==> config.mk <==
export PLATFORM = ihp-sg13g2
export DESIGN_NAME = decode_stage
export DESIGN_NICKNAME = d
export VERILOG_FILES = /design/src/rtl/decode_stage.sv
export SDC_FILE = /design/constraint.sdc
export NUM_CORES = 1
export LEC_CHECK = 0
export ABC_AREA = 1
export ABC_CLOCK_PERIOD_IN_PS = 2100
export BUFFER_PORTS_ARGS = -buffer_cell sg13g2_buf_2
export CAP_MARGIN = 20
export CORE_ASPECT_RATIO = 0.5
export CORE_MARGIN = 22
export CORE_UTILIZATION = 40
export DETAILED_ROUTE_END_ITERATION = 16
export GPL_TIMING_DRIVEN = 0
export RECOVER_POWER = 50
export SLEW_MARGIN = 5
export SYNTH_ARGS = -nofsm -noshare
export SYNTH_HDL_FRONTEND = slang
export SYNTH_SLANG_ARGS = --single-unit
==> constraint.sdc <==
create_clock -name clk -period 2.1 [get_ports clk]
set_input_delay 0.525 -clock clk [delete_from_list [all_inputs] [get_ports clk]]
set_output_delay 0.525 -clock clk [all_outputs]
set_load 0.005 [all_outputs]
==> src/rtl/decode_stage.sv <==
// RV32I decode pipeline stage: combinational decode of the fetched word, registered
// into an output slot backed by a one-entry skid slot so backpressure never drops a beat.
module decode_stage #(
  parameter int XLEN          = 32,
  parameter bit RESET_PC_ZERO = 1'b1
) (
  input  logic            clk,
  input  logic            rst_n,
  input  logic            flush,
  input  logic            in_valid,
  output logic            in_ready,
  input  logic [31:0]     in_instr,
  input  logic [XLEN-1:0] in_pc,
  output logic            out_valid,
  input  logic            out_ready,
  output logic [XLEN-1:0] out_pc,
  output logic [4:0]      rd_addr,
  output logic [4:0]      rs1_addr,
  output logic [4:0]      rs2_addr,
  output logic [2:0]      funct3,
  output logic [6:0]      funct7,
  output logic [10:0]     opclass,
  output logic [XLEN-1:0] imm,
  output logic            illegal
);

  typedef enum logic [3:0] {
    CL_R, CL_I, CL_IM, CL_S, CL_B, CL_JAL, CL_JALR, CL_LUI, CL_AUIPC, CL_FENCE, CL_SYSTEM
  } opclass_e;

  localparam logic [6:0] OP_R      = 7'b0110011;
  localparam logic [6:0] OP_I      = 7'b0010011;
  localparam logic [6:0] OP_IM     = 7'b0000011;
  localparam logic [6:0] OP_S      = 7'b0100011;
  localparam logic [6:0] OP_B      = 7'b1100011;
  localparam logic [6:0] OP_JAL    = 7'b1101111;
  localparam logic [6:0] OP_JALR   = 7'b1100111;
  localparam logic [6:0] OP_LUI    = 7'b0110111;
  localparam logic [6:0] OP_AUIPC  = 7'b0010111;
  localparam logic [6:0] OP_FENCE  = 7'b0001111;
  localparam logic [6:0] OP_SYSTEM = 7'b1110011;

  typedef struct packed {
    logic [XLEN-1:0] pc;
    logic [4:0]      rd;
    logic [4:0]      rs1;
    logic [4:0]      rs2;
    logic [2:0]      f3;
    logic [6:0]      f7;
    logic [10:0]     opc;
    logic [XLEN-1:0] imm;
    logic            ill;
  } payload_t;

  payload_t dec;
  payload_t out_q, out_d;
  payload_t skid_q, skid_d;
  logic     out_valid_q, out_valid_d;
  logic     skid_valid_q, skid_valid_d;
  logic     accept, move;

  // Immediates held as signed values so the width cast sign-extends to XLEN.
  logic signed [11:0] imm_i, imm_s;
  logic signed [12:0] imm_b;
  logic signed [31:0] imm_u;
  logic signed [20:0] imm_j;

  assign imm_i = in_instr[31:20];
  assign imm_s = {in_instr[31:25], in_instr[11:7]};
  assign imm_b = {in_instr[31], in_instr[7], in_instr[30:25], in_instr[11:8], 1'b0};
  assign imm_u = {in_instr[31:12], 12'b0};
  assign imm_j = {in_instr[31], in_instr[19:12], in_instr[20], in_instr[30:21], 1'b0};

  // NOTE: every field gets a default before the case, so no path leaves a latch.
  always_comb begin
    dec     = '0;
    dec.pc  = in_pc;
    dec.rd  = in_instr[11:7];
    dec.rs1 = in_instr[19:15];
    dec.rs2 = in_instr[24:20];
    dec.f3  = in_instr[14:12];
    dec.f7  = in_instr[31:25];
    case (in_instr[6:0])
      OP_R:      dec.opc[CL_R] = 1'b1;
      OP_I:      begin dec.opc[CL_I]      = 1'b1; dec.imm = XLEN'(imm_i); end
      OP_IM:     begin dec.opc[CL_IM]     = 1'b1; dec.imm = XLEN'(imm_i); end
      OP_S:      begin dec.opc[CL_S]      = 1'b1; dec.imm = XLEN'(imm_s); end
      OP_B:      begin dec.opc[CL_B]      = 1'b1; dec.imm = XLEN'(imm_b); end
      OP_JAL:    begin dec.opc[CL_JAL]    = 1'b1; dec.imm = XLEN'(imm_j); end
      OP_JALR:   begin dec.opc[CL_JALR]   = 1'b1; dec.imm = XLEN'(imm_i); end
      OP_LUI:    begin dec.opc[CL_LUI]    = 1'b1; dec.imm = XLEN'(imm_u); end
      OP_AUIPC:  begin dec.opc[CL_AUIPC]  = 1'b1; dec.imm = XLEN'(imm_u); end
      OP_FENCE:  dec.opc[CL_FENCE] = 1'b1;
      OP_SYSTEM: begin dec.opc[CL_SYSTEM] = 1'b1; dec.imm = XLEN'(imm_i); end
      // Every mapped opcode ends in 2'b11, so this also catches compressed encodings.
      default:   dec.ill = 1'b1;
    endcase
  end

  assign in_ready = !skid_valid_q && !flush;
  assign accept   = in_valid && in_ready;
  assign move     = !out_valid_q || out_ready;

  always_comb begin
    out_valid_d  = out_valid_q;
    skid_valid_d = skid_valid_q;
    out_d        = out_q;
    skid_d       = skid_q;
    if (flush) begin
      out_valid_d  = 1'b0;
      skid_valid_d = 1'b0;
    end else if (move && skid_valid_q) begin
      out_d        = skid_q;
      out_valid_d  = 1'b1;
      skid_valid_d = 1'b0;
    end else if (move) begin
      out_d        = dec;
      out_valid_d  = accept;
    end else if (accept) begin
      skid_d       = dec;
      skid_valid_d = 1'b1;
    end
  end

  // NOTE: sequential state uses non-blocking assignments only, so all registers sample together.
  always_ff @(posedge clk or negedge rst_n) begin
    if (!rst_n) begin
      out_valid_q  <= 1'b0;
      skid_valid_q <= 1'b0;
    end else begin
      out_valid_q  <= out_valid_d;
      skid_valid_q <= skid_valid_d;
    end
  end

  generate
    if (RESET_PC_ZERO) begin : g_data_rst
      always_ff @(posedge clk or negedge rst_n) begin
        if (!rst_n) begin
          out_q  <= '0;
          skid_q <= '0;
        end else begin
          out_q  <= out_d;
          skid_q <= skid_d;
        end
      end
    end else begin : g_data_norst
      // NOTE: payload registers may skip reset because the valids qualify them.
      always_ff @(posedge clk) begin
        out_q  <= out_d;
        skid_q <= skid_d;
      end
    end
  endgenerate

  assign out_valid = out_valid_q;
  assign out_pc    = out_q.pc;
  assign rd_addr   = out_q.rd;
  assign rs1_addr  = out_q.rs1;
  assign rs2_addr  = out_q.rs2;
  assign funct3    = out_q.f3;
  assign funct7    = out_q.f7;
  assign opclass   = out_q.opc;
  assign imm       = out_q.imm;
  assign illegal   = out_q.ill;

endmodule
==> summary.txt, run 1 <==
TIMING
-----------------------------------------------------------------------------
Hold Fails Final Rpt                                                        0
Total count of max-transition violations in the final report                0
Top achievable clock speed                                         0.5055 GHz
Final setup margin                                                  0.1218 ns
Post-Route Skew                                                   0.003969 ns
Actual transition at the worst max-transition pin                   0.2878 ns
Share of the cycle needed by the critical path after routing           0.9420
RSZ-0062 raised after global routing                                       no
Normalized max-slew margin                                             0.8852
Max-fanout violation count                                                  0
Number of setup violations in the final report                              0
Time the worst path needs with I/O delays and setup                  1.978 ns

FLOORPLAN
-----------------------------------------------------------------------------
Die X                                                                339.1 um
Top-Level Pins                                                            172
Floorplan die area                                                  64960 um2
Initial standard-cell utilization of the core                          0.4115
Die span in y                                                        191.6 um
Tap cell count                                                              0
Rows                                                                       38
Floorplan Core Area                                                 42330 um2

CLOCK TREE
-----------------------------------------------------------------------------
CTS tree                                                                 done
Number of H-tree levels                                                     2
Buffer type at the clock tree root                                     buf_16
Number of buffers on the longest clock path                                 3
TritonCTS Buffers                                                          31
Number of buffers inserted by hold repair at cts                            0
Clock net sink count                                                      204
Buffers inserted during post-CTS setup optimization                         0
Worst-Skew Late Latency                                               0.25 ns
Total of cells resized after clock tree synthesis                           0
CTS clock-pin slew for the worst setup and hold paths                 0.03 ns

SETUP PATH
-----------------------------------------------------------------------------
Cell-by-cell listing of the critical path                        buf_2, nor2_1, nand2_2, nor3_2, nor2_1, nand3_1, buf_8, buf_1, nand2_2, buf_8, buf_1, nand2_2, nand2_2, o21ai_1
Crit path max fanout                                                        8
Worst-path cell with the longest stage delay                           nor3_2
Startpoint of the worst register-to-register path                skid_valid_q
Cell count of the worst reg-to-reg path                                    11
Type of the setup path with the least slack                      input port to flip-flop
Crit path launch                                                  in_instr[3]
Arrival time at the worst endpoint                                    2.08 ns
Biggest cell delay along the critical path                            0.22 ns
Setup slack of the most critical reg-to-reg path                      0.24 ns
Kind of end point of the critical path                              flip-flop
CP startpoint kind                                                 input port
Worst EP required                                                     2.20 ns
Cell occurring most often along the worst timing path                 nand2_2
Capturing point of the worst reg2reg path                          skid_q[89]

SYNTH
-----------------------------------------------------------------------------
Gate count after technology mapping                                      1103
Synth warnings                                                              1
Net count after synthesis                                                1172
Mean post-synth cell area                                           15.79 um2
Sequential fraction of the synthesis area                              0.5738
Register bit count reported by yosys                                      204
Flip-flop cell with the highest count after synthesis                dfrbpq_1
Synth unique cells                                                         24
Area of the mapped netlist                                          17420 um2

GLOBAL ROUTING
-----------------------------------------------------------------------------
GRT Resource Usage Total                                              0.08664
Antenna violations before repair                                            0
Via count of the first global-routing pass                               8885
Largest net degree at the start of global routing                           9
First-pass GRT wire length                                           65790 um
Remaining global-route overflow                                             0

ROUTE
-----------------------------------------------------------------------------
DR DRC count                                                                0
TritonRoute pass-1 iters                                                    5
Average detailed-routed wire length per instance                     31.10 um
Number of DRC markers in iteration 0                                      465
Post-detailed-route count of antenna-violating nets                         0
Routed WL                                                            43940 um
Total via count in the routed design                                     8689
Drt via density                                                         6.149

FINISH
-----------------------------------------------------------------------------
Filler instances                                                         2470
Area growth from synthesis to final layout                             20.73%
Share of cells above drive strength 1                                  0.1246
N_diodes                                                                    0
Number of standard cells in the final layout excluding fillers           1413
Post-layout net count                                                    1481

MIN PATH
-----------------------------------------------------------------------------
Cells on Worst Hold Path                                                    2
WHS Endpoint                                                           imm[9]
Start point of the worst min-delay path                                imm[9]
Type of the worst min-delay path                                 flip-flop to flip-flop

PWR
-----------------------------------------------------------------------------
Leak Pwr                                                              1458 nW
VDD IR-drop max                                                      13.47 mV
Power per unit of standard cell area                             495.5 nW/um2

PLACEMENT
-----------------------------------------------------------------------------
Post-DP HPWL                                                         35180 um
Count of port buffers added during placement                              170
Post-place setup slack                                            -0.06903 ns
Global placement routability congestion                                0.5097
Number of instances in the placed design                                 1379

FLOW RUN
-----------------------------------------------------------------------------
Max-capacitance violation count                                             0

RUN STATUS
-----------------------------------------------------------------------------
Run status                                                       complete, no violations

-- cell usage in the layout, fill, tap and decap left out, drive strengths merged --
master    n
nand3    51
nor2     82
dfrbpq  204
and2      5
nor2b    17
a21o     15
a21oi   138
nand2b   18
nand2   169
a22oi     2
o21ai   174
inv     150
and3      1
buf     382
nor3      5
-- kinds of logic after synthesis --
kind of cell / after synthesis / synth area share
buffers and inverters: 222 / 0.08396
AND/OR/NAND/NOR: 348 / 0.1676
AO/OA/AOI/OAI: 329 / 0.1747
flip-flops: 204 / 0.5738
-- power by group --
| group | internal (W) | total (W) | switching (W) |
|---|---|---|---|
| combinational | 0.000332 | 0.000873 | 0.000542 |
| sequential | 0.00594 | 0.00608 | 0.000137 |
| clock | 0.00229 | 0.00347 | 0.00118 |
-- sequential cells by signal, indices dropped and copies added, names as in the netlist --
name,count
opclass,11
illegal,1
rs1_addr,5
imm,32
skid_valid_q,1
out_pc,32
rd_addr,5
skid_q,101
funct7,7
rs2_addr,5
out_valid,1
funct3,3
-- routing by layer --
metal,part of all wire,global-route usage,wire (um),up-vias
Metal1,-,-,-,4333
Metal5,0.000068,0,3,-
Metal4,0.040,0.002408,1747,2
Metal3,0.41,0.1267,17830,275
Metal2,0.55,0.2301,24370,4079
-- worst max-delay path, delay by kind of cell --
kind / cells / cell delay, ns
simple gates: 8 / 0.84
buf+inv: 5 / 0.66
compound gates: 1 / 0.06
-- worst max-delay path by stage --
stage	end	slack, ns	cells after the start
after global placement	skid_q[84]	-1.18	1
after detailed placement	skid_q[27]	-0.07	14
final	skid_q[30]	0.12	14
after global routing	skid_q[30]	0.06	14
after CTS	skid_q[30]	0.18	14
after floorplan	skid_q[22]	0.65	12
-- synth_stat cells (3+ instances only) --
cell      instances  share of area
dfrbpq_1        204           0.57
o21ai_1         174          0.091
inv_1           145          0.045
a21oi_1         138          0.072
nand2_1         127          0.053
nor2_1           82          0.034
nand3_1          51          0.027
buf_1            47          0.020
nand2_2          42          0.026
buf_2            21          0.011
nand2b_1         16         0.0083
a21o_1           15          0.011
nor2b_2          10         0.0073
nor2b_1           7         0.0036
and2_1            5         0.0026
buf_8             4         0.0054
inv_2             3         0.0013
nor3_1            3         0.0016
-- final cells by class --
| class | count | area [um2] | share of cell area |
|---|---|---|---|
| clock inverters | 1 | 10.89 | 0.0005177 |
| multi-input cells | 677 | 5958 | 0.2833 |
| plain buffers | 73 | 626.0 | 0.02977 |
| repair buffers | 276 | 2121 | 0.1009 |
| flip-flops and latches | 204 | 9994 | 0.4752 |
| inverters | 149 | 821.9 | 0.03909 |
| clock buffers | 33 | 1497 | 0.07118 |
-- through the flow --
| stage | hold WS [ns] | power, W | TNS, ns | cell area, um2 | utilization |
|---|---|---|---|---|---|
| global placement | 0.2785 | 0.006971 | -222.38 | 18960 | 0.4479 |
| floorplan | 0.2679 | 0.006546 | 0 | 17420 | - |
| detailed placement | 0.2830 | 0.007023 | -0.9487 | 19730 | 0.4661 |
| finish | 0.2872 | 0.01042 | 0 | 21030 | 0.4967 |
| global route | 0.3019 | 0.01071 | 0 | 21030 | 0.4967 |
| CTS | 0.2907 | 0.01048 | 0 | 21240 | 0.5017 |
No activity file was read; power rests on OpenSTA's default activity.
==> run 2, diff against run 1 <==
Settings changed: GPL_TIMING_DRIVEN 0 to 1.
==> run 2 against run 1 <==
Combinational power decreased by 4.4%. Die area did not move. Clock-buffer cell count did not move. Power decreased by 0.77%. Critical path depth fell by 4. Worst setup slack better by 0.39 ns.
==> summary.txt, run 2 (synthesis results as in run 1) <==
ROUTE
----------------------------------------------------------------------------
Post-detailed-route count of antenna-violating nets                        0
Routed WL                                                           38200 um
Number of DRC markers in iteration 0                                     486
Detailed-routed wire length on Metal4                                 684 um
Average detailed-routed wire length per instance                    27.50 um
DR DRC count                                                               0
Total via count in the routed design                                    8178
Highest Signal Layer                                                  Metal4
WL Metal2                                                           22660 um
Detail Route Metal3 WL                                              14860 um
TritonRoute pass-1 iters                                                   5
Drt via density                                                        5.888

FINISH
----------------------------------------------------------------------------
N_diodes                                                                   0
Reg area                                                            9994 um2
Share of cells above drive strength 1                                 0.1217
Most frequent cells in the layout                               250 x buf_1, 204 x dfrbpq_1, 174 x o21ai_1
Filler instances                                                        2484
Area of the multi-input gates                                       5962 um2
Post-layout net count                                                   1457
Number of flip-flops in the largest register                             101
Area growth from synthesis to final layout                            19.33%
Most common library cell in the layout ignoring fill and taps          buf_1
Largest register by flop count                                        skid_q

SETUP PATH
----------------------------------------------------------------------------
Setup slack of the most critical reg-to-reg path                     0.61 ns
Crit path max fanout                                                       8
Kind of end point of the critical path                             flip-flop
CP startpoint kind                                                input port
Worst EP required                                                    2.22 ns
Worst-path cell with the longest stage delay                          nor3_2
Biggest cell delay along the critical path                           0.21 ns
Arrival time at the worst endpoint                                   1.72 ns
Type of the setup path with the least slack                     input port to flip-flop
Cell-by-cell listing of the critical path                       buf_2, nor2_1, nand2_2, nor3_2, nor2_1, nand3_1, buf_1, nand2b_1, nand3_1, nand2_1

PWR
----------------------------------------------------------------------------
Leak Pwr                                                             1470 nW
Switching power                                                   0.001785 W
Power per unit of standard cell area                            497.5 nW/um2
VDD IR-drop max                                                     16.11 mV
Internal power of the cells                                       0.008554 W
Portion of total power attributed to combinational logic               0.081
Share of total power in the clock network                              0.331
Switch share                                                          0.1726
Share of total power in sequential cells                               0.588

FLOORPLAN
----------------------------------------------------------------------------
Die X                                                               339.1 um
Tap cell count                                                             0
Initial standard-cell utilization of the core                         0.4115
Rows                                                                      38
Top-Level Pins                                                           172
Floorplan die area                                                 64960 um2
Die span in y                                                       191.6 um
Floorplan Core Area                                                42330 um2

CLOCK TREE
----------------------------------------------------------------------------
Buffers inserted during post-CTS setup optimization                        0
Total of cells resized after clock tree synthesis                          0
Number of H-tree levels                                                    2
TritonCTS Buffers                                                         31
Number of buffers inserted by hold repair at cts                           0
Worst-Skew Late Latency                                              0.25 ns
CTS clock-pin slew for the worst setup and hold paths                0.02 ns
Number of buffers on the longest clock path                                3
CTS tree                                                                done
Clock net sink count                                                     204
Buffer type at the clock tree root                                    buf_16

FLOW RUN
----------------------------------------------------------------------------
Max-capacitance violation count                                            0

TIMING
----------------------------------------------------------------------------
Normalized max-slew margin                                            0.8814
Share of the cycle needed by the critical path after routing          0.7585
RSZ-0062 raised after global routing                                      no
Actual transition at the worst max-transition pin                  0.2973 ns
Final TNS setup                                                         0 ns
Total count of max-transition violations in the final report               0
Post-Route Skew                                                  0.007718 ns
Min Hold Slack                                                     0.2896 ns
Time the worst path needs with I/O delays and setup                 1.593 ns
Number of setup violations in the final report                             0
Hold Fails Final Rpt                                                       0
Max-fanout violation count                                                 0
Top achievable clock speed                                        0.6278 GHz

GLOBAL ROUTING
----------------------------------------------------------------------------
First-pass GRT wire length                                          58500 um
GRT Resource Usage Total                                             0.07518
Antenna violations before repair                                           0
Via count of the first global-routing pass                              8372
Largest net degree at the start of global routing                          9
Remaining global-route overflow                                            0

PLACEMENT
----------------------------------------------------------------------------
Post-DP HPWL                                                        30700 um
Count of port buffers added during placement                             171
Global placement routability congestion                               0.4919

RUN STATUS
----------------------------------------------------------------------------
Run status                                                      complete, no violations

MIN PATH
----------------------------------------------------------------------------
Type of the worst min-delay path                                flip-flop to flip-flop

## run 2: changes by cell type in the layout (fill, tap and decap cells not counted), sizes merged
cell  delta
buf     -24
## run 2: final cells by class
class	count	share of cell area
Multi-Input combinational cell	677	0.2868
Sequential cell	204	0.4808
Clock inverter	1	0.0005237
Inverter	149	0.03954
Timing Repair Buffer	325	0.1203
Clock buffer	33	0.07201
## run 2: path summary, 6_finish.rpt
path | from | depth (start not counted) | endpoint
worst max-delay path | in_instr[3] | 10 | imm[10]
worst min-delay path | skid_q[72] | 2 | skid_q[72]
worst max register to register | skid_valid_q | 7 | rs2_addr[3]
worst min register to register | skid_q[72] | 2 | skid_q[72]
max in group asynchronous | rst_n | 4 | imm[12]
min in group asynchronous | rst_n | 2 | illegal
## run 2: per-layer routing
| layer | GRT usage | up-vias |
|---|---|---|
| Metal5 | 0 | - |
| Metal3 | 0.1063 | 138 |
| Metal1 | - | 4280 |
| Metal4 | 0.0006019 | 0 |
| Metal2 | 0.2058 | 3760 |
## run 2: power groups by stage
stage | registers [W] | clock network [W] | logic [W]
floorplan | 0.00609 | 0 | 0.000454
global placement | 0.00611 | 0 | 0.000854
detailed placement | 0.00613 | 0 | 0.000875
CTS | 0.00609 | 0.00346 | 0.000884
global route | 0.00612 | 0.00359 | 0.000954
finish | 0.00608 | 0.00342 | 0.000835
## run 2: worst max-delay path, delay by kind of cell
family,cells,cell delay [ns]
and+or+nand+nor,8,0.90
buffers and inverters,2,0.27
## run 2: through the flow
stage,setup WS [ns],area (um2),power (W),util,cells
3_3_place_gp,0.3012,19480,0.006967,0.4603,1355
2_1_floorplan,0.6482,17420,0.006546,-,1103
3_5_place_dp,0.2968,19480,0.007001,0.4603,1355
4_1_cts,0.5204,20990,0.01043,0.4959,1389
5_1_grt,0.3671,20790,0.01066,0.4910,1389
6_report,0.5072,20790,0.01034,0.4910,1389
